This run uses the ASAP7 PDK with modified .lib files. The gates' delay, capacitance and power values were changed, so the results differ from those of the original ASAP7. The other PDK files (.lef, .gds, wire RC) are unchanged.

`src/rtl/wb_retire_unit.sv`:
```
// Writeback/retire stage: registers the M-stage instruction and produces the
// register-file write port (with load extraction) and a retired-instruction count.
module wb_retire_unit #(
   parameter int XLEN  = 32,
   parameter int CNT_W = 64
) (
   input  logic             clk,
   input  logic             rst,
   input  logic             stallW,
   input  logic             flushW,
   input  logic             validM,
   input  logic             reg_wrM,
   input  logic [4:0]       rd_addrM,
   input  logic [1:0]       sel_ldM,
   input  logic [2:0]       funct3M,
   input  logic [XLEN-1:0]  resultM,
   input  logic [XLEN-1:0]  dm_rdM,
   input  logic [XLEN-1:0]  PCp4M,
   output logic             rf_weW,
   output logic [4:0]       rf_waW,
   output logic [XLEN-1:0]  rf_wdW,
   output logic             validW,
   output logic [CNT_W-1:0] instret
);

   localparam logic [2:0] F3_LB  = 3'b000;
   localparam logic [2:0] F3_LH  = 3'b001;
   localparam logic [2:0] F3_LBU = 3'b100;
   localparam logic [2:0] F3_LHU = 3'b101;

   localparam logic [1:0] SEL_PC4  = 2'b01;
   localparam logic [1:0] SEL_LOAD = 2'b10;

   logic             r_valid;
   logic             r_regWr;
   logic [4:0]       r_rdAddr;
   logic [1:0]       r_selLd;
   logic [2:0]       r_funct3;
   logic [1:0]       r_lsb;
   logic [XLEN-1:0]  r_result;
   logic [XLEN-1:0]  r_dmRd;
   logic [XLEN-1:0]  r_pcp4;
   logic [CNT_W-1:0] r_instret;

   logic [7:0]       w_byte;
   logic [15:0]      w_half;
   logic [XLEN-1:0]  w_loadData;

   // Flush only needs to kill valid and the write request; stall freezes everything,
   // including the retire counter.
   always_ff @(posedge clk) begin
      if (rst) begin
         r_valid   <= 1'b0;
         r_regWr   <= 1'b0;
         r_rdAddr  <= '0;
         r_selLd   <= '0;
         r_funct3  <= '0;
         r_lsb     <= '0;
         r_result  <= '0;
         r_dmRd    <= '0;
         r_pcp4    <= '0;
         r_instret <= '0;
      end else if (flushW) begin
         r_valid <= 1'b0;
         r_regWr <= 1'b0;
      end else if (!stallW) begin
         r_valid  <= validM;
         r_regWr  <= reg_wrM;
         r_rdAddr <= rd_addrM;
         r_selLd  <= sel_ldM;
         r_funct3 <= funct3M;
         r_lsb    <= resultM[1:0];
         r_result <= resultM;
         r_dmRd   <= dm_rdM;
         r_pcp4   <= PCp4M;
         if (validM) begin
            r_instret <= r_instret + CNT_W'(1);
         end
      end
   end

   // Misaligned halves are not trapped here: lsb[0] is simply ignored.
   always_comb begin
      w_byte = r_dmRd[7:0];
      case (r_lsb)
         2'd1:    w_byte = r_dmRd[15:8];
         2'd2:    w_byte = r_dmRd[23:16];
         2'd3:    w_byte = r_dmRd[31:24];
         default: w_byte = r_dmRd[7:0];
      endcase
      w_half = r_lsb[1] ? r_dmRd[31:16] : r_dmRd[15:0];
   end

   always_comb begin
      w_loadData = r_dmRd;
      case (r_funct3)
         F3_LB:   w_loadData = {{(XLEN-8){w_byte[7]}}, w_byte};
         F3_LBU:  w_loadData = {{(XLEN-8){1'b0}}, w_byte};
         F3_LH:   w_loadData = {{(XLEN-16){w_half[15]}}, w_half};
         F3_LHU:  w_loadData = {{(XLEN-16){1'b0}}, w_half};
         default: w_loadData = r_dmRd;
      endcase
   end

   always_comb begin
      rf_wdW = r_result;
      case (r_selLd)
         SEL_PC4:  rf_wdW = r_pcp4;
         SEL_LOAD: rf_wdW = w_loadData;
         default:  rf_wdW = r_result;
      endcase
   end

   // x0 is hardwired to zero, so writes to it never reach the register file.
   assign rf_weW  = r_valid & r_regWr & (r_rdAddr != 5'd0);
   assign rf_waW  = r_rdAddr;
   assign validW  = r_valid;
   assign instret = r_instret;

endmodule

```
`config.mk`:
```
export PLATFORM = asap7
export DESIGN_NAME = wb_retire_unit
export DESIGN_NICKNAME = d
export VERILOG_FILES = /design/src/rtl/wb_retire_unit.sv
export SDC_FILE = /design/constraint.sdc
export NUM_CORES = 1
export LEC_CHECK = 0
export ABC_AREA = 1
export BC_NLDM_LIB_FILES = /design/modified/asap7sc7p5t_AO_RVT_FF_nldm_211120.lib /design/modified/asap7sc7p5t_INVBUF_RVT_FF_nldm_220122.lib /design/modified/asap7sc7p5t_OA_RVT_FF_nldm_211120.lib /design/modified/asap7sc7p5t_SIMPLE_RVT_FF_nldm_211120.lib /design/modified/asap7sc7p5t_SEQ_RVT_FF_nldm_220123.lib
export BUFFER_PORTS_ARGS = -buffer_cell BUFx3_ASAP7_75t_R
export CORE_MARGIN = 0.75
export CORE_UTILIZATION = 35
export CORNER = BC
export CTS_BUF_LIST = BUFx8_ASAP7_75t_R BUFx16f_ASAP7_75t_R
export CTS_CLUSTER_SIZE = 8
export DETAILED_ROUTE_END_ITERATION = 6
export PLACE_DENSITY_LB_ADDON = 0.25
export SLEW_MARGIN = 10
export SYNTH_ARGS = -nofsm -noshare
export SYNTH_HDL_FRONTEND = slang
export SYNTH_SLANG_ARGS = --single-unit
```
`constraint.sdc`:
```
# times in ps, capacitances in fF
create_clock -name clk -period 610 [get_ports clk]
set_input_delay 91.5 -clock clk [delete_from_list [all_inputs] [get_ports clk]]
set_output_delay 91.5 -clock clk [all_outputs]
set_load 1 [all_outputs]
```
`asap7_excerpts/config.mk`:
```
# From asap7/config.mk (excerpt)
# A value set with ?= is a default, which the design's own settings replace.
export DONT_USE_CELLS          = *x1p*_ASAP7* *xp*_ASAP7*
export DONT_USE_CELLS          += SDF* ICG*
export MIN_ROUTING_LAYER       ?= M2
export MIN_CLK_ROUTING_LAYER   ?= M4
export MAX_ROUTING_LAYER       ?= M7
```
`asap7_excerpts/tech.lef`:
```
# From asap7/lef/asap7_tech_1x_201209.lef (excerpt)
LAYER M1
  TYPE ROUTING ;
  DIRECTION VERTICAL ;
  PITCH 0.036 ;
  WIDTH 0.018 ;
END M1
LAYER M2
  TYPE ROUTING ;
  DIRECTION HORIZONTAL ;
  WIDTH 0.018 ;
  PITCH 0.045 0.036 ;
END M2
LAYER M3
  TYPE ROUTING ;
  DIRECTION VERTICAL ;
  PITCH 0.036 ;
  WIDTH 0.018 ;
END M3
LAYER M4
  TYPE ROUTING ;
  DIRECTION HORIZONTAL ;
  PITCH 0.048 ;
  WIDTH 0.024 ;
END M4
LAYER M5
  TYPE ROUTING ;
  DIRECTION VERTICAL ;
  PITCH 0.048 ;
  WIDTH 0.024 ;
END M5
LAYER M6
  TYPE ROUTING ;
  DIRECTION HORIZONTAL ;
  PITCH 0.064 ;
  WIDTH 0.032 ;
END M6
LAYER M7
  TYPE ROUTING ;
  DIRECTION VERTICAL ;
  PITCH 0.064 ;
  WIDTH 0.032 ;
  TYPE ROUTING ;
  DIRECTION VERTICAL ;
END M7
# From asap7/lef/asap7sc7p5t_28_R_1x_220121a.lef (excerpt)
SITE asap7sc7p5t
  CLASS CORE ;
  SIZE 0.054 BY 0.270 ;
END asap7sc7p5t
```
`asap7_excerpts/setRC.tcl`:
```
# From asap7/setRC.tcl (excerpt)
# Resistance in kohm and capacitance in fF, per um of wire. Final timing uses extracted values instead.
set_layer_rc -layer M2 -resistance 4.62311E-02 -capacitance 1.84542E-01
set_layer_rc -layer M3 -resistance 3.63251E-02 -capacitance 1.53955E-01
set_layer_rc -layer M4 -resistance 2.03083E-02 -capacitance 1.89434E-01
set_layer_rc -layer M5 -resistance 1.93005E-02 -capacitance 1.71593E-01
set_layer_rc -layer M6 -resistance 1.18619E-02 -capacitance 1.76146E-01
set_layer_rc -layer M7 -resistance 1.25311E-02 -capacitance 1.47030E-01
set_wire_rc -signal -resistance 3.23151E-02 -capacitance 1.73323E-01
set_wire_rc -clock -resistance 5.13971E-02 -capacitance 1.44549E-01
```
`asap7_excerpts/modified/cells.lib`:
```
/* modified .lib (not the original values) */
/* Excerpt of the modified library that the flow read. It holds, for a selection of cell families,
   the type with the most total area after synthesis of the first run. It also covers part of the
   worst setup path after synthesis of the first run. Delay tables are given for some arcs of that
   path, cut to the rows and columns near its slews and loads. Of an arc's conditions, only those
   that set its delay on the path are kept. Further tables are examples, with their first few index
   points only. Units and nominal conditions, the same in each file, are given once. Other cells,
   attributes and tables are omitted. */
/* /design/modified/asap7sc7p5t_AO_RVT_FF_nldm_211120.lib (modified) */
library (asap7sc7p5t_AO_RVT_FF_nldm_211120) {
  delay_model : table_lookup;
  capacitive_load_unit (1,ff);
  leakage_power_unit : "1pW";
  time_unit : "1ps";
  voltage_unit : "1V";
  nom_voltage : 0.77;
  lu_table_template (delay_template_7x7_x1) {
    variable_1 : input_net_transition;
    variable_2 : total_output_net_capacitance;
  }
  cell (AO22x1_ASAP7_75t_R) {
    area : 0.13122;
    pin (Y) {
      direction : output;
      function : "(A1 * A2) + (B1 * B2)";
      timing () {
        related_pin : "A1";
        timing_sense : positive_unate;
        timing_type : combinational;
        when : "(A2 * !B1 * B2)";
        cell_fall (delay_template_7x7_x1) {
          index_1 ("20, 40, 80");
          index_2 ("0.72, 1.44, 2.88");
          values ( \
            "21.156, 23.4518, 27.3201", \
            "24.8772, 27.2348, 31.1798", \
            "30.3671, 32.8839, 36.9354" \
          );
        }
      }
    }
    pin (A1) {
      direction : input;
      capacitance : 0.539657;
    }
    pin (A2) {
      direction : input;
      capacitance : 0.586421;
    }
    pin (B1) {
      direction : input;
      capacitance : 0.571332;
    }
    pin (B2) {
      direction : input;
      capacitance : 0.605968;
    }
  }
  cell (AOI21x1_ASAP7_75t_R) {
    area : 0.11664;
    leakage_power () {
      value : 46.8597;
    }
    pin (Y) {
      direction : output;
      function : "(!A1 * !B) + (!A2 * !B)";
      timing () {
        related_pin : "A2";
        timing_sense : negative_unate;
        timing_type : combinational;
        cell_fall (delay_template_7x7_x1) {
          index_1 ("20, 40");
          index_2 ("0.36, 0.72, 1.44");
          values ( \
            "7.06033, 8.00929, 9.74549", \
            "8.54292, 9.72677, 11.9128" \
          );
        }
      }
    }
    pin (A1) {
      direction : input;
      capacitance : 1.61173;
    }
    pin (A2) {
      direction : input;
      capacitance : 1.4167;
    }
    pin (B) {
      direction : input;
      capacitance : 1.61411;
    }
  }
}
/* /design/modified/asap7sc7p5t_INVBUF_RVT_FF_nldm_220122.lib (modified) */
library (asap7sc7p5t_INVBUF_RVT_FF_nldm_211120) {
  lu_table_template (delay_template_7x7_x1) {
    variable_1 : input_net_transition;
    variable_2 : total_output_net_capacitance;
  }
  cell (BUFx2_ASAP7_75t_R) {
    area : 0.0729;
    leakage_power () {
      value : 44.3591;
    }
    pin (Y) {
      direction : output;
      function : "A";
    }
    pin (A) {
      direction : input;
      capacitance : 0.68668;
    }
  }
  cell (BUFx3_ASAP7_75t_R) {
    area : 0.08748;
    pin (Y) {
      direction : output;
      function : "A";
      timing () {
        related_pin : "A";
        timing_sense : positive_unate;
        timing_type : combinational;
        cell_fall (delay_template_7x7_x1) {
          index_1 ("5, 10, 20");
          index_2 ("5.76, 11.52, 23.04");
          values ( \
            "16.8321, 21.7258, 30.9835", \
            "18.4726, 23.3682, 32.6399", \
            "21.6199, 26.5286, 35.7928" \
          );
        }
      }
    }
    pin (A) {
      direction : input;
      capacitance : 0.82528;
    }
  }
  cell (INVx1_ASAP7_75t_R) {
    area : 0.04374;
    leakage_power () {
      value : 20.222;
    }
    pin (Y) {
      direction : output;
      function : "!A";
      timing () {
        related_pin : "A";
        timing_sense : negative_unate;
        timing_type : combinational;
        cell_rise (delay_template_7x7_x1) {
          index_1 ("5, 10");
          index_2 ("0.72, 1.44, 2.88");
          values ( \
            "8.64874, 11.9373, 18.3768", \
            "11.11, 14.7376, 21.1482" \
          );
        }
      }
    }
    pin (A) {
      direction : input;
      capacitance : 0.690553;
    }
  }
}
/* /design/modified/asap7sc7p5t_OA_RVT_FF_nldm_211120.lib (modified) */
library (asap7sc7p5t_OA_RVT_FF_nldm_211120) {
  lu_table_template (delay_template_7x7_x1) {
    variable_1 : input_net_transition;
    variable_2 : total_output_net_capacitance;
  }
  power_lut_template (power_template_7x7_x1) {
    variable_1 : input_transition_time;
    variable_2 : total_output_net_capacitance;
  }
  cell (OA21x2_ASAP7_75t_R) {
    area : 0.10206;
    leakage_power () {
      value : 42.6215;
    }
    pin (Y) {
      direction : output;
      function : "(A1 * B) + (A2 * B)";
      internal_power () {
        related_pin : "B";
        when : "(!A1 * A2)";
        rise_power (power_template_7x7_x1) {
          index_1 ("5, 10");
          index_2 ("1.44, 2.88");
          values ( \
            "0.187935, 0.196632", \
            "0.182828, 0.190948" \
          );
        }
      }
    }
    pin (A1) {
      direction : input;
      capacitance : 0.822415;
    }
    pin (A2) {
      direction : input;
      capacitance : 0.862492;
    }
    pin (B) {
      direction : input;
      capacitance : 0.846307;
    }
  }
  cell (OAI21x1_ASAP7_75t_R) {
    area : 0.11664;
    pin (Y) {
      direction : output;
      function : "(!A1 * !A2) + (!B)";
      timing () {
        related_pin : "A2";
        timing_sense : negative_unate;
        timing_type : combinational;
        cell_rise (delay_template_7x7_x1) {
          index_1 ("10, 20");
          index_2 ("2.88, 5.76, 11.52");
          values ( \
            "15.1322, 22.8417, 38.1956", \
            "17.6492, 25.3967, 40.7508" \
          );
        }
      }
    }
    pin (A1) {
      direction : input;
      capacitance : 1.64815;
    }
    pin (A2) {
      direction : input;
      capacitance : 1.43496;
    }
    pin (B) {
      direction : input;
      capacitance : 1.83392;
    }
  }
}
/* /design/modified/asap7sc7p5t_SIMPLE_RVT_FF_nldm_211120.lib (modified) */
library (asap7sc7p5t_SIMPLE_RVT_FF_nldm_250407) {
  lu_table_template (delay_template_7x7) {
    variable_1 : input_net_transition;
    variable_2 : total_output_net_capacitance;
  }
  power_lut_template (power_template_7x7) {
    variable_1 : input_transition_time;
    variable_2 : total_output_net_capacitance;
  }
  cell (AND3x1_ASAP7_75t_R) {
    area : 0.08748;
    cell_leakage_power : 34.8204;
    leakage_power () {
      value : 34.8204;
    }
    pin (Y) {
      direction : output;
      function : "(A * B * C)";
      timing () {
        related_pin : "A";
        timing_sense : positive_unate;
        timing_type : combinational;
        cell_rise (delay_template_7x7) {
          index_1 ("5, 10");
          index_2 ("0.72, 1.44, 2.88");
          values ( \
            "28.5412, 33.1799, 41.1007", \
            "30.8166, 35.4295, 43.338" \
          );
        }
      }
    }
    pin (A) {
      direction : input;
      capacitance : 0.620656;
    }
    pin (B) {
      direction : input;
      capacitance : 0.581825;
    }
    pin (C) {
      direction : input;
      capacitance : 0.613146;
    }
  }
  cell (NAND2x1_ASAP7_75t_R) {
    area : 0.08748;
    cell_leakage_power : 30.6696;
    leakage_power () {
      value : 30.6696;
    }
    pin (Y) {
      direction : output;
      function : "(!A) + (!B)";
    }
    pin (A) {
      direction : input;
      capacitance : 1.10056;
    }
    pin (B) {
      direction : input;
      capacitance : 1.10216;
    }
  }
  cell (NAND2x2_ASAP7_75t_R) {
    area : 0.1458;
    pin (Y) {
      direction : output;
      function : "(!A) + (!B)";
      timing () {
        related_pin : "A";
        timing_sense : negative_unate;
        timing_type : combinational;
        cell_rise (delay_template_7x7) {
          index_1 ("40, 80");
          index_2 ("11.52, 23.04");
          values ( \
            "50.9458, 74.2976", \
            "68.303, 95.6209" \
          );
        }
      }
    }
    pin (A) {
      direction : input;
      capacitance : 2.14107;
    }
    pin (B) {
      direction : input;
      capacitance : 2.2662;
    }
  }
  cell (NOR2x1_ASAP7_75t_R) {
    area : 0.08748;
    cell_leakage_power : 32.5698;
    leakage_power () {
      value : 32.5698;
    }
    pin (Y) {
      direction : output;
      function : "(!A * !B)";
      internal_power () {
        related_pin : "B";
        rise_power (power_template_7x7) {
          index_1 ("5, 10, 20");
          index_2 ("0.72, 1.44, 2.88");
          values ( \
            "0.582777, 0.596245, 0.607077", \
            "0.567803, 0.578972, 0.593691", \
            "0.565157, 0.570824, 0.580211" \
          );
        }
      }
    }
    pin (A) {
      direction : input;
      capacitance : 1.41627;
    }
    pin (B) {
      direction : input;
      capacitance : 1.43545;
    }
  }
  cell (NOR2x2_ASAP7_75t_R) {
    area : 0.1458;
    pin (Y) {
      direction : output;
      function : "(!A * !B)";
      timing () {
        related_pin : "B";
        timing_sense : negative_unate;
        timing_type : combinational;
        cell_fall (delay_template_7x7) {
          index_1 ("40, 80, 160");
          index_2 ("5.76, 11.52");
          values ( \
            "31.0047, 44.2343", \
            "40.0754, 57.5313", \
            "51.9613, 75.1009" \
          );
        }
      }
    }
    pin (A) {
      direction : input;
      capacitance : 2.7408;
    }
    pin (B) {
      direction : input;
      capacitance : 2.89455;
    }
  }
  cell (OR3x1_ASAP7_75t_R) {
    area : 0.08748;
    cell_leakage_power : 40.7718;
    leakage_power () {
      value : 40.7718;
    }
    pin (Y) {
      direction : output;
      function : "(A) + (B) + (C)";
      timing () {
        related_pin : "A";
        timing_sense : positive_unate;
        timing_type : combinational;
        cell_rise (delay_template_7x7) {
          index_1 ("5, 10");
          index_2 ("0.72, 1.44, 2.88");
          values ( \
            "15.9768, 19.3058, 25.5453", \
            "18.2275, 21.5606, 27.8122" \
          );
        }
      }
    }
    pin (A) {
      direction : input;
      capacitance : 0.705991;
    }
    pin (B) {
      direction : input;
      capacitance : 0.662242;
    }
    pin (C) {
      direction : input;
      capacitance : 0.697969;
    }
  }
  cell (XOR2x2_ASAP7_75t_R) {
    area : 0.16038;
    cell_leakage_power : 88.3232;
    leakage_power () {
      value : 88.3232;
    }
    pin (Y) {
      direction : output;
      function : "(A * !B) + (!A * B)";
      timing () {
        related_pin : "A";
        timing_sense : non_unate;
        timing_type : combinational;
        cell_rise (delay_template_7x7) {
          index_1 ("5, 10");
          index_2 ("1.44, 2.88");
          values ( \
            "29.3386, 32.6221", \
            "31.2022, 34.491" \
          );
        }
      }
    }
    pin (A) {
      direction : input;
      capacitance : 1.19499;
    }
    pin (B) {
      direction : input;
      capacitance : 1.29809;
    }
  }
}
/* /design/modified/asap7sc7p5t_SEQ_RVT_FF_nldm_220123.lib (modified) */
library (asap7sc7p5t_SEQ_RVT_FF_nldm_220123) {
  lu_table_template (delay_template_7x7) {
    variable_1 : input_net_transition;
    variable_2 : total_output_net_capacitance;
  }
  power_lut_template (passive_power_template_7x1) {
    variable_1 : input_transition_time;
  }
  cell (DFFHQNx1_ASAP7_75t_R) {
    area : 0.2916;
    leakage_power () {
      value : 114.53;
    }
    pin (QN) {
      direction : output;
      function : "IQN";
      timing () {
        related_pin : "CLK";
        timing_sense : non_unate;
        timing_type : rising_edge;
        cell_fall (delay_template_7x7) {
          index_1 ("5, 10");
          index_2 ("1.44, 2.88, 5.76, 11.52");
          values ( \
            "41.1574, 47.8003, 57.9893, 74.9836", \
            "42.9147, 49.5592, 59.7471, 76.7244" \
          );
        }
      }
    }
    pin (CLK) {
      direction : input;
      capacitance : 0.689053;
      internal_power () {
        when : "(!D * !QN)";
        fall_power (passive_power_template_7x1) {
          index_1 ("5, 10");
          values ( \
            "1.03651, 1.02815" \
          );
        }
      }
    }
    pin (D) {
      direction : input;
      capacitance : 0.820182;
    }
    ff (IQN,IQNN) {
      clocked_on : "CLK";
      next_state : "!D";
    }
  }
}
```
The following results are with the modified .lib, not the original.
-- Yosys cells after proc, flatten, opt, wreduce, memory -nomap -nowiden
Index checks and enable logic that the tools add are counted.
- register bits: 174
- input port bits: 112
- output and inout bits: 103
- logic and storage cells: 32
- add/subtract/negate cells: 1
- equal/unequal tests: 8
- multiplexer cells: 4
- bitwise operators: 4
- reductions and logical operators: 5
- operators with widths (cell ; count):
    case mux 32 bit (4 select lines) ; 1
    adder 64 x 1 -> 64 bit, second input constant ; 1
    case mux 32 bit (2 select lines) ; 1
    case mux 8 bit (3 select lines) ; 1
    2-to-1 mux 16 bit ; 1
    == test 2 bit, second input constant ; 3
    == test 3 bit, second input constant ; 2
    nonzero test 5 bit ; 1
    == test 2 x 1 -> 1 bit, second input constant ; 2
    == test 3 x 1 -> 1 bit, second input constant ; 1
    logical NOT 3 bit ; 1
    AND reduction 3 bit ; 1
    AND 1 bit ; 2
    inverter 1 bit ; 2
    AND reduction 2 bit ; 1
    OR reduction 2 bit ; 1

-- Depth between registers and ports, before layout
Gate-level depths: netlist of the first run.
- depth in word-level cells: 4
- gate-level depth with buffers: 9
- gate-level depth less buffers: 9

-- Worst setup path after synthesis of the first run
No wires, ideal clock.
- kind: reg2out
- start: register r_funct3[0]
- end: output port rf_wdW[21]
- arrival time: 298.3 ps
- required time: 518.5 ps
- path slack: 220.2 ps
- stages on the path, launching flop included: 9
- path buffers: 2
- path through: DFFHQNx1 -> NAND2x2 -> NOR2x2 -> AO22x1 -> BUFx3 -> OAI21x1 -> BUFx3 -> AOI21x1 -> AO221x1
- cells in the longest elaborated chain, start to end: 3
- elaborated cells between the ends (all ways): 6
- those cells by class: eq/ne (3); mux (2); reduce/logical (1)
- RTL lines (what ; line ; RTL):
    start: declaration ; 38 ; logic [2:0] r_funct3;
    start signal: assignment ; 71 ; r_funct3 <= funct3M;
    == test 3 bit (tied with other cells) ; 96 ; case (r_funct3)
    case mux 32 bit (4 select lines) (*) ; 96 ;
    case mux 32 bit (2 select lines) (*) ; 107 ; case (r_selLd)
    end: declaration ; 21 ; output logic [XLEN-1:0] rf_wdW,
Every way passes the cells marked *; elsewhere a longest branch is shown, timed or not.

-- Final worst setup path of the first run
- start: register r_funct3[1]
- end: output port rf_wdW[16]
The elaborated chain is that of the path after synthesis.

-- Use of the excerpt's cells after synthesis of the first run
- instances and area (cell type ; count ; total area (um^2)):
    DFFHQNx1 ; 172 ; 50.155
    OA21x2 ; 224 ; 22.861
    NOR2x1 ; 139 ; 12.160
    NAND2x1 ; 138 ; 12.072
    INVx1 ; 198 ; 8.661
    AOI21x1 ; 67 ; 7.815
    BUFx2 ; 80 ; 5.832
    AND3x1 ; 28 ; 2.449
    NOR2x2 ; 16 ; 2.333
    AO22x1 ; 16 ; 2.100
    OAI21x1 ; 12 ; 1.400
    NAND2x2 ; 9 ; 1.312
    XOR2x2 ; 8 ; 1.283
    BUFx3 ; 4 ; 0.350
    OR3x1 ; 4 ; 0.350
    types not in the excerpt (16) ; 192 ; 22.103
    total ; 1307 ; 153.236

-- Slew, load and delay along the worst setup path after synthesis of the first run
No wires, ideal clock.
- kind: reg2out
- launch clock arrival: 0.0 ps
- arc by arc (cell type ; pins ; transitions ; input slew (ps) ; fanout ; load capacitance (fF) ; cell delay (ps)):
    DFFHQNx1 ; CLK -> QN ; rise -> fall ; 0.0 ; 4 ; 5.13 ; 54.0
    NAND2x2 ; A -> Y ; fall -> rise ; 40.6 ; 8 ; 13.29 ; 54.8
    NOR2x2 ; B -> Y ; rise -> fall ; 75.5 ; 8 ; 6.23 ; 40.4
    AO22x1 ; A1 -> Y ; fall -> fall ; 48.9 ; 1 ; 0.83 ; 26.4
    BUFx3 ; A -> Y ; fall -> fall ; 9.2 ; 10 ; 8.69 ; 20.7
    OAI21x1 ; A2 -> Y ; fall -> rise ; 17.8 ; 7 ; 9.32 ; 34.3
    BUFx3 ; A -> Y ; rise -> rise ; 62.1 ; 10 ; 14.15 ; 35.1
    AOI21x1 ; A2 -> Y ; rise -> fall ; 32.7 ; 1 ; 0.69 ; 9.0
    AO221x1 ; C -> Y ; fall -> fall ; 15.0 ; 1 ; 1.00 ; 23.5
- arrival time: 298.3 ps
- required time: 518.5 ps
- path slack: 220.2 ps

The following results are with the modified .lib, not the original.
==> qor.yml, run 1 <==
cp_common_cell: "BUFx3"
path_buf_inv: 4
clockBufferDepth: 2
grt_use_total_pct: 9.73
cts_tree: "done"
dp.cells: 1605
fin_nets: 1584
status: "finished, final reports clean"
finalSetupViolations: 0
yosysWarningCount: 1
drt_iter0_drc: 179
initial_core_util_pct: 35.3
rsz0062_at_grt: "no"
drtAntennaViolNets: 0
routedWlPerCell_um: 2.46
hold_end: "r_pcp4[31]$_SDFFE_PP0P_"
h-tree-depth: 4
grt_max_degree: 118
ys_types: 31
yosysTopAreaCell: "DFFHQNx1"
slowest_delay_ps: 83
ff2ff_path_depth: 8
finalCritPeriodShare_pct: 89.5
io_pins: 215
synthTopCellsByCount: "OA21x2, INVx1, DFFHQNx1, NOR2x1, NAND2x1"
clkTransAtPathRegs_ps: 14
cts.sinks: 172
die_x_um: 22.4
ys_seq_area_share_pct: 32.7
vias: 11700
rows: 77
start_kind: "flop"
slowest_stage: "OAI21x1"
cts_setup_buffers: 0
grt_overflow_total: 0
final_area_um2: 181
fin_setup_tns_ps: 0
reg2reg_from: "instret[9]$_SDFFE_PP0P_"
place_hpwl_um: 3000
die_y_um: 22.4
cts_buffers: 17
hold_class: "input pin to flop"
finalMaxSlewViolations: 0
crit_required_ps: 519
gp_congestion: 0.566
synth_most_common_cell: "OA21x2"
syn_avg_cell_area_um2: 0.117
holdWs_ps: 34.6
coreArea_um2: 434
crit_path_end_kind: "output pin"
instances_no_fill: 1639
drt_first_pass_iters: 2
p_leak_nw: 61.5
ctsResizeCount: 0
cp_cell_sequence: "BUFx3, INVx1, BUFx3, NOR2x2, AO22x1, OAI21x1, AOI21x1, AO221x1, BUFx3"
fmax_ghz: 1.83
syn_area_um2: 153
dieArea_um2: 503
hold_viol_final: 0
reg2reg_slack_ps: 249
drv_cap: 0
drive_above_1_share_pct: 38.0
drt-total-wl_um: 4030
io_buffer_count: 214
timing.slew.headroom_pct: 27.3
grt_pass1_vias: 10700
tightestPinTransition_ps: 233
grt_pass1_wl_um: 6000
cts-root-buf: "BUFx8"
p_per_area_nw_per_um2: 7170
netlist.area_leader.share_pct: 32.7
whs_path_depth: 2
postCtsHoldBufs: 0
ir_drop_mv: 3.20
fillerInstances: 2242
critPathTopFamily: "compound AO/OA/AOI/OAI gates"
ys_async_sr_fraction_pct: 0
path_class: "flop to output pin"
syn_nets: 1419
syn_to_final_growth_pct: 17.8
synthCells: 1307
synthFlopType: "DFFHQNx1"
min_from: "PCp4M[31]"
finalCriticalPeriod_ps: 546
fin_skew_ps: 7.13
synthTopCellsByArea: "DFFHQNx1, OA21x2, NOR2x1"
place_area_um2: 172
drc_errors: 0
via_per_inst: 7.14
synth_seq_cells: 172
crit_fanout: 22
worstPathArrival_ps: 454
antenna_cells: 0
clk_latency_ps: 69
reg2reg_to: "instret[29]$_SDFFE_PP0P_"
==> layer usage <==
metal  share of wire, %  track usage [%]  routed length [µm]  up-vias
M1                    -                -                   -     4595
M2                   39             21.4                1590     6388
M3                   49             19.6                1960      582
M4                  8.3             3.29                 333      131
M5                  3.6             3.15                 147        0
M6                    0                0                   0        0
M7                    0                0                   0        -
==> power breakdown <==
part           total [W]  internal [W]  switching (W)
combinational   0.000173     0.0000780      0.0000951
sequential      0.000644      0.000634      0.0000105
clock           0.000477      0.000229       0.000248
total            0.00129      0.000940       0.000354
==> layout by cell type (no fill, tap or decap), types with 6 or more instances in the layout <==
cell,n
AO22x1,16
NAND2x2,9
XOR2x2,8
NOR2x2,17
AO21x1,88
INVx1,199
AO221x1,20
AND2x2,13
INVx2,6
OA211x2,14
AOI21x1,67
NAND2x1,138
OA21x2,224
INVx3,6
BUFx16f,16
OAI22x1,13
OAI21x1,12
BUFx3,226
NAND3x1,15
NOR2x1,138
AO31x2,9
AND3x1,28
DFFHQNx1,172
==> registers in the layout (all words and copies together) (netlist names) <==
register,cells
instret,64
r_funct3,3
r_result,31
r_dmRd,32
rf_waW,5
r_regWr,1
validW,1
r_pcp4,32
r_selLd,2
r_lsb,1
==> logic make-up (layout without fill, tap and decap cells) <==
family | count (synthesis) | count (layout) | synth area share, %
AND/OR/NAND/NOR | 374 | 374 | 23.5
AO/OA/AOI/OAI | 464 | 464 | 33.0
buffers and inverters | 289 | 467 | 9.96
XOR/XNOR | 8 | 8 | 0.837
flip-flops | 172 | 172 | 32.7
==> worst reg2reg max path, stage delays in order, from the launching register on <==
cell      delay [ps]
DFFHQNx1          59
NOR2x1            33
NAND2x1           44
NOR2x1            42
NAND2x2           44
NOR2x2            51
XOR2x2            44
NAND2x1           13
AOI21x1           13
==> final cells by class <==
| cell class | count | area, µm² | share of cell area [%] |
|---|---|---|---|
| inverters | 205 | 9.14 | 5.06 |
| well taps | 154 | 4.49 | 2.49 |
| clock inverters | 15 | 2.64 | 1.46 |
| clock buffers | 17 | 5.31 | 2.94 |
| multi-input cells | 846 | 87.9 | 48.7 |
| flip-flops and latches | 172 | 50.2 | 27.8 |
| repair buffers | 230 | 20.9 | 11.6 |
==> how the worst max path moves through the flow <==
stage,endpoint,from,slack [ps],depth (start not counted)
final,rf_wdW[16],r_funct3[1]$_SDFFE_PP0P_,64,9
after global routing,rf_wdW[17],r_funct3[1]$_SDFFE_PP0P_,51,9
after CTS,rf_wdW[17],r_funct3[1]$_SDFFE_PP0P_,65,9
after detailed placement,rf_wdW[17],r_funct3[1]$_SDFFE_PP0P_,140,9
after global placement,rf_wdW[16],r_funct3[1]$_SDFFE_PP0P_,142,9
after floorplan,rf_wdW[21],r_funct3[0]$_SDFFE_PP0P_,220,8
==> stage by stage <==
step / worst slack (ps) / power [W] / utilization [%]
2_1_floorplan: 220 / 0.000787 / -
3_3_place_gp: 142 / 0.000835 / 39.5
3_5_place_dp: 140 / 0.000835 / 39.5
4_1_cts: 65.0 / 0.00130 / 41.4
6_report: 64.3 / 0.00129 / 41.6
5_1_grt: 51.4 / 0.00132 / 41.6
Note: power is estimated with default switching activity, not from simulation.
==> run 2, diff against run 1 <==
==> constraint.sdc (replaced) <==
# times in ps, capacitances in fF
create_clock -name clk -period 615 [get_ports clk]
set_input_delay 92.25 -clock clk [delete_from_list [all_inputs] [get_ports clk]]
set_output_delay 92.25 -clock clk [all_outputs]
set_load 1 [all_outputs]
The following results are with the modified .lib, not the original.
==> run 2 against run 1 <==
Effect of this change:
- sequential power is 0.8% lower
- utilization is 0.060 points higher
- global-route usage hardly changed
- wire length is 0.30% higher
- worst hold slack better by 0.58 ps
- sequential share of layout area hardly changed
- clock-buffer cell count stayed put
- cell area is 0.15% higher
- clock skew is 1.4 ps lower
- largest cell class unchanged
- largest power group unchanged
- highest routed layer unchanged
==> qor.yml, run 2 (synthesis results as in run 1) <==
crit_required_ps: 523  # +4 ps
seq_power_share_pct: 48.7  # -1.1 points
layout_setup_ws_ps: 74.6  # +10.3 ps
reg2reg_to: "instret[29]$_SDFFE_PP0P_"
p_clk_share_pct: 38.3  # +1.4 points
fillerInstances: 2218  # -1.1%
rows: 77  # unchanged
fin_nets: 1583  # -0.063%
drt_first_pass_iters: 4  # +2
timing.slew.headroom_pct: 1.50  # -26 points
reg2reg_from: "instret[0]$_SDFFE_PP0P_"
fin_util_pct: 41.6  # +0.060 points
tightestPinTransition_ps: 315  # +82.5 ps
io_buffer_count: 214  # unchanged
drtAntennaViolNets: 0  # unchanged
clkTransAtPathRegs_ps: 14  # about the same
die_y_um: 22.4  # unchanged
grt_use_total_pct: 9.77  # +0.045 points
cp_cell_sequence: "BUFx3, INVx1, BUFx3, NOR2x2, AO22x1, OAI21x1, AOI21x1, AO221x1, BUFx3"
reg2reg_slack_ps: 253  # +3 ps
crit_fanout: 22  # unchanged
hold_end: "r_result[4]$_SDFFE_PP0P_"
path_class: "flop to output pin"
clk_latency_ps: 69  # about the same
finalCritPeriodShare_pct: 87.9
initial_core_util_pct: 35.3  # unchanged
internal_power_w: 0.000939  # -0.16%
ff2ff_path_depth: 8  # unchanged
ir_drop_mv: 4.74  # +48%
clockBufferDepth: 2  # unchanged
place_area_um2: 172  # about the same
dieArea_um2: 503  # unchanged
fmax_ghz: 1.85
grt_pass1_wl_um: 6050  # +0.83%
pre_cts_slack_ps: 148  # +7.73 ps
finalSetupViolations: 0  # unchanged
drt-total-wl_um: 4050  # +0.30%
p_leak_nw: 61.4  # -0.14%
antenna_cells: 0  # unchanged
place_hpwl_um: 3030  # +0.80%
path_buf_inv: 4  # unchanged
fin_setup_tns_ps: 0  # unchanged
p_comb_share_pct: 13.1  # -0.3 points
finalCriticalPeriod_ps: 540
cts.sinks: 172  # unchanged
p_per_area_nw_per_um2: 7250  # +1.2%
via_per_inst: 7.11  # -0.43%
grt_pass1_vias: 10800  # +0.67%
final_common_cell: "BUFx3"
mostFrequentLayoutCells: "BUFx3, OA21x2, INVx1"
syn_to_final_growth_pct: 18.0
grt_overflow_total: 0  # unchanged
rsz0062_at_grt: "no"
vias: 11600  # -0.49%
min_from: "resultM[4]"
cts_setup_buffers: 0  # unchanged
final_area_um2: 181  # +0.15%
routedWlPerCell_um: 2.47  # +0.36%
critPathTopFamily: "compound AO/OA/AOI/OAI gates"
cts_buffers: 17  # unchanged
multi_input_area_um2: 87.9  # unchanged
cts-root-buf: "BUFx8"
slowest_stage: "OAI21x1"
largest_reg_flops: 64  # unchanged
drt_iter0_drc: 173  # -3.4%
cp_common_cell: "BUFx3"
worstPathArrival_ps: 448  # -6 ps
grt_max_degree: 118  # unchanged
instances_no_fill: 1638  # -0.061%
dp.cells: 1606  # +0.062%
hold_viol_final: 0  # unchanged
drive_above_1_share_pct: 38.1  # +0.093 points
power_switching_w: 0.000373  # +5.2%
ctsResizeCount: 0  # unchanged
start_kind: "flop"
status: "finished, final reports clean"
gp_congestion: 0.580  # +2.5%
regArea_um2: 50.2  # unchanged
critPathLaunch: "r_funct3[1]$_SDFFE_PP0P_"
drv_cap: 0  # unchanged
fin_skew_ps: 5.68  # -1.45 ps
crit_path_end_kind: "output pin"
cts_tree: "done"
die_x_um: 22.4  # unchanged
drc_errors: 0  # unchanged
postCtsHoldBufs: 0  # unchanged
finalMaxSlewViolations: 0  # unchanged
h-tree-depth: 4  # unchanged
coreArea_um2: 434  # unchanged
slowest_delay_ps: 83  # about the same
hold_class: "input pin to flop"
io_pins: 215  # unchanged
whs_path_depth: 2  # unchanged
switching_share_pct: 28.4  # +1.1 points
run 2: how the worst max path moves through the flow:
| stage | depth (start not counted) | end |
|---|---|---|
| after CTS | 9 | rf_wdW[17] |
| after floorplan | 8 | rf_wdW[21] |
| final | 9 | rf_wdW[16] |
| after global placement | 9 | rf_wdW[16] |
| after detailed placement | 9 | rf_wdW[17] |
| after global routing | 9 | rf_wdW[17] |
run 2: metal layers:
layer | GRT usage (%) | vias up | wire length (µm)
M5 | 2.94 | 0 | 139
M7 | 0 | - | 0
M1 | - | 4593 | -
M6 | 0 | 0 | 0
M3 | 19.7 | 563 | 1970
M4 | 3.68 | 136 | 335
M2 | 21.3 | 6347 | 1600
run 2: area by class of cell:
type	count	share of cell area [%]
multi-input cells	846	48.6
flip-flops and latches	172	27.7
repair buffers	229	11.1
inverters	205	5.06
clock buffers	17	2.94
well taps	154	2.48
clock inverters	15	2.04
run 2: worst reg2reg max path, stage by stage (launching register included):
cell	delay, ps
DFFHQNx1	57
NOR2x2	37
NAND2x2	52
NOR2x2	34
NAND2x2	44
NOR2x2	50
XOR2x2	45
NAND2x1	13
AOI21x1	13
run 2: power by group through the flow:
stage          clock, W  combinational, W  sequential, W
4_1_cts        0.000508          0.000171       0.000639
3_5_place_dp          0          0.000170       0.000658
2_1_floorplan         0          0.000125       0.000655
3_3_place_gp          0          0.000170       0.000658
6_report       0.000502          0.000171       0.000639
5_1_grt        0.000524          0.000178       0.000639
run 2: metrics by stage:
step | total power (W) | hold slack, ps
global placement | 0.000828 | 51.6
finish | 0.00131 | 35.2
detailed placement | 0.000828 | 52.1
global route | 0.00134 | 30.0
CTS | 0.00132 | 30.5
floorplan | 0.000780 | 50.1
==> run 3, diff against run 2 <==
--- a/config.mk
+++ b/config.mk
@@ -5,10 +5,9 @@
 export SDC_FILE = /design/constraint.sdc
 export NUM_CORES = 1
 export LEC_CHECK = 0
-export ABC_AREA = 1
 export BC_NLDM_LIB_FILES = /design/modified/asap7sc7p5t_AO_RVT_FF_nldm_211120.lib /design/modified/asap7sc7p5t_INVBUF_RVT_FF_nldm_220122.lib /design/modified/asap7sc7p5t_OA_RVT_FF_nldm_211120.lib /design/modified/asap7sc7p5t_SIMPLE_RVT_FF_nldm_211120.lib /design/modified/asap7sc7p5t_SEQ_RVT_FF_nldm_220123.lib
 export BUFFER_PORTS_ARGS = -buffer_cell BUFx3_ASAP7_75t_R
-export CORE_MARGIN = 0.75
+export CORE_MARGIN = 1.2
 export CORE_UTILIZATION = 35
 export CORNER = BC
 export CTS_BUF_LIST = BUFx8_ASAP7_75t_R BUFx16f_ASAP7_75t_R
The following results are with the modified .lib, not the original.
==> run 3 against run 2 <==
Effect of this change:
- utilization is 0.76 points higher
- synthesized area is 10% lower
- first-iteration DRC count is 82% higher
- setup slack better by 29 ps
- combinational power hardly changed
- critical path depth is 3 lower
- global-route usage is 0.35 points lower
- non-clock buffer count is 3 lower
- via count is 3.8% lower
- clock power is 6.4% lower
- largest power group unchanged
==> qor.yml, run 3 <==
status: "finished, final reports clean"
synthTopCellsByCount: "DFFHQNx1, OA211x2, INVx1, OR3x1, NAND2x1"
ys_seq_area_share_pct: 36.4  # +3.7 points
rows: 72  # -6.5%
start_kind: "flop"
fin_nets: 1359  # -14%
io_pins: 215  # unchanged
grt_pass1_wl_um: 5740  # -5.2%
place_hpwl_um: 2890  # -4.6%
cts.sinks: 172  # unchanged
clockBufferDepth: 2  # unchanged
slowest_delay_ps: 109  # +26 ps
finalMaxSlewViolations: 0  # unchanged
ctsResizeCount: 0  # unchanged
wl_m2_um: 1640  # +2.6%
synth_most_common_cell: "DFFHQNx1"
ir_drop_mv: 3.56  # -25%
ff2ff_path_depth: 5  # -3
h-tree-depth: 4  # unchanged
hold_viol_final: 0  # unchanged
drive_above_1_share_pct: 40.9  # +2.8 points
pre_cts_slack_ps: 115  # -32.8 ps
ys_async_sr_fraction_pct: 0  # unchanged
drc_errors: 0  # unchanged
finalCritPeriodShare_pct: 83.1  # -4.7 points
via_per_inst: 7.98  # +12%
cp_cell_sequence: "NAND2x1, OA211x2, OAI21x1, OAI21x1, AO21x1, BUFx3"
reg2reg_slack_ps: 198  # -55 ps
postCtsHoldBufs: 0  # unchanged
syn_area_um2: 138  # -10%
cts_tree: "done"
cts_setup_buffers: 0  # unchanged
holdWs_ps: 42.4  # +7.21 ps
tightestPinTransition_ps: 295  # -20.1 ps
ys_types: 32  # +3.2%
netlist.area_leader.share_pct: 36.4  # +3.7 points
hold_class: "input pin to flop"
crit_required_ps: 523  # about the same
syn_to_final_growth_pct: 18.3
synthFlopType: "DFFHQNx1"
worstPathArrival_ps: 419  # -29 ps
clk_latency_ps: 69  # about the same
slowest_stage: "DFFHQNx1"
die_x_um: 22.2  # -0.87%
dieArea_um2: 494  # -1.7%
io_buffer_count: 214  # unchanged
largest_reg_flops: 64  # unchanged
clkTransAtPathRegs_ps: 13  # about the same
finalSetupViolations: 0  # unchanged
rsz0062_at_grt: "no"
yosysTopAreaCell: "DFFHQNx1"
path_class: "flop to output pin"
antenna_cells: 0  # unchanged
drtAntennaViolNets: 0  # unchanged
vias: 11200  # -3.8%
drt_first_pass_iters: 4  # unchanged
p_leak_nw: 59.4  # -3.2%
timing.slew.headroom_pct: 7.79  # +6.3 points
reg2reg_from: "instret[0]$_SDFFE_PP0P_"
fmax_ghz: 1.96  # +5.7%
reg2reg_to: "instret[62]$_SDFFE_PP0P_"
crit_fanout: 24  # +9.1%
min_from: "reg_wrM"
finalCriticalPeriod_ps: 511  # -29.0 ps
yosysWarningCount: 1  # unchanged
p_per_area_nw_per_um2: 7940  # +9.5%
fin_setup_tns_ps: 0  # unchanged
grt_pass1_vias: 9916  # -8.0%
final_common_cell: "BUFx3"
syn_nets: 1202  # -15%
routedWlPerCell_um: 2.80  # +13%
gp_congestion: 0.585  # +0.76%
hold_end: "r_regWr$_SDFFE_PP0N_"
wl_m3_um: 1740  # -12%
crit_path_end_kind: "output pin"
cts_buffers: 17  # unchanged
synthCells: 1090  # -17%
initial_core_util_pct: 35.8  # +0.55 points
mostFrequentLayoutCells: "BUFx3, DFFHQNx1, OA211x2"
fin_skew_ps: 7.11  # +1.42 ps
whs_path_depth: 2  # unchanged
drt-total-wl_um: 3930  # -2.9%
drt_iter0_drc: 315  # +82%
synth_seq_cells: 172  # unchanged
cp_common_cell: "OAI21x1"
wl_m4_um: 401  # +20%
drv_cap: 0  # unchanged
syn_avg_cell_area_um2: 0.126  # +7.7%
synthTopCellsByArea: "DFFHQNx1, OA211x2, OR3x1"
grt_use_total_pct: 9.42  # -0.35 points
grt_max_degree: 118  # unchanged
coreArea_um2: 384  # -12%
cts-root-buf: "BUFx8"
grt_overflow_total: 0  # unchanged
die_y_um: 22.2  # -0.87%
layout_setup_ws_ps: 104  # +29.0 ps
==> run 3: changes by cell type after synthesis, moves of 23 or more <==
cell / previous run / this run
OA21x2: 224 / 19
NOR2x1: 139 / 19
OR3x1: 4 / 114
OA211x2: 14 / 122
INVx1: 198 / 118
AOI21x1: 67 / 3
OR4x1: 2 / 55
NAND2x1: 138 / 87
AO21x1: 88 / 38
XNOR2x2: 0 / 28
AND2x2: 13 / 39
OR2x2: 0 / 24
OAI21x1: 12 / 35
==> run 3: how the worst max path moves through the flow <==
stage	startpoint	endpoint	cells after the start
floorplan	r_selLd[0]$_SDFFE_PP0P_	rf_wdW[24]	7
global placement	flushW	instret[58]$_SDFFE_PP0P_	6
detailed placement	flushW	instret[58]$_SDFFE_PP0P_	6
CTS	r_funct3[0]$_SDFFE_PP0P_	rf_wdW[15]	5
global route	r_result[1]$_SDFFE_PP0P_	rf_wdW[16]	6
finish	r_result[1]$_SDFFE_PP0P_	rf_wdW[16]	6
==> run 3: metrics by stage <==
| step | instance area, µm² | std cells | util [%] | power [W] |
|---|---|---|---|---|
| final | 163 | 1404 | 42.4 | 0.00129 |
| after CTS | 163 | 1404 | 42.4 | 0.00130 |
| after detailed placement | 155 | 1372 | 40.5 | 0.000840 |
| after floorplan | 138 | 1090 | - | 0.000786 |
| after global placement | 155 | 1372 | 40.5 | 0.000840 |
| after global routing | 163 | 1404 | 42.4 | 0.00132 |
==> run 3: layout make-up <==
cell class	count	area (µm²)
clock buffer	17	5.31
clock inverter	15	2.07
fill	1951	221
inverter	119	5.25
multi-input combinational	711	75.9
sequential	172	50.2
tap	144	4.20
timing repair buffer	226	19.9
==> run 3: kinds of logic (layout without fill, tap and decap cells) <==
| group | Yosys count | in the layout | share of synthesized area, % |
|---|---|---|---|
| xor gates and xnor gates | 28 | 28 | 3.26 |
| DFF | 172 | 172 | 36.4 |
| AOI/OAI and AO/OA | 273 | 273 | 23.9 |
| and+or+nand+nor | 410 | 410 | 27.9 |
| buffers and inverters | 207 | 377 | 8.52 |
==> run 3: power by group <==
part / internal (W) / leakage [nW] / switching (W) / total (W)
Clock: 0.000226 / 3.43 / 0.000244 / 0.000470
Sequential: 0.000629 / 21.3 / 0.0000197 / 0.000649
Combinational: 0.0000848 / 34.6 / 0.0000893 / 0.000174
==> run 3: critical path: cells and delay by family (launching register included) <==
| kind | cells | cell delay [ps] |
|---|---|---|
| simple gates | 1 | 34 |
| buf+inv | 1 | 14 |
| compound gates | 4 | 180 |
| flops | 1 | 109 |
==> run 3: routing by layer <==
layer	part of all wire [%]	global-route usage (%)
M7	0	0
M6	0	0
M5	3.7	2.46
M4	10	3.32
M3	44	17.0
M2	42	23.4
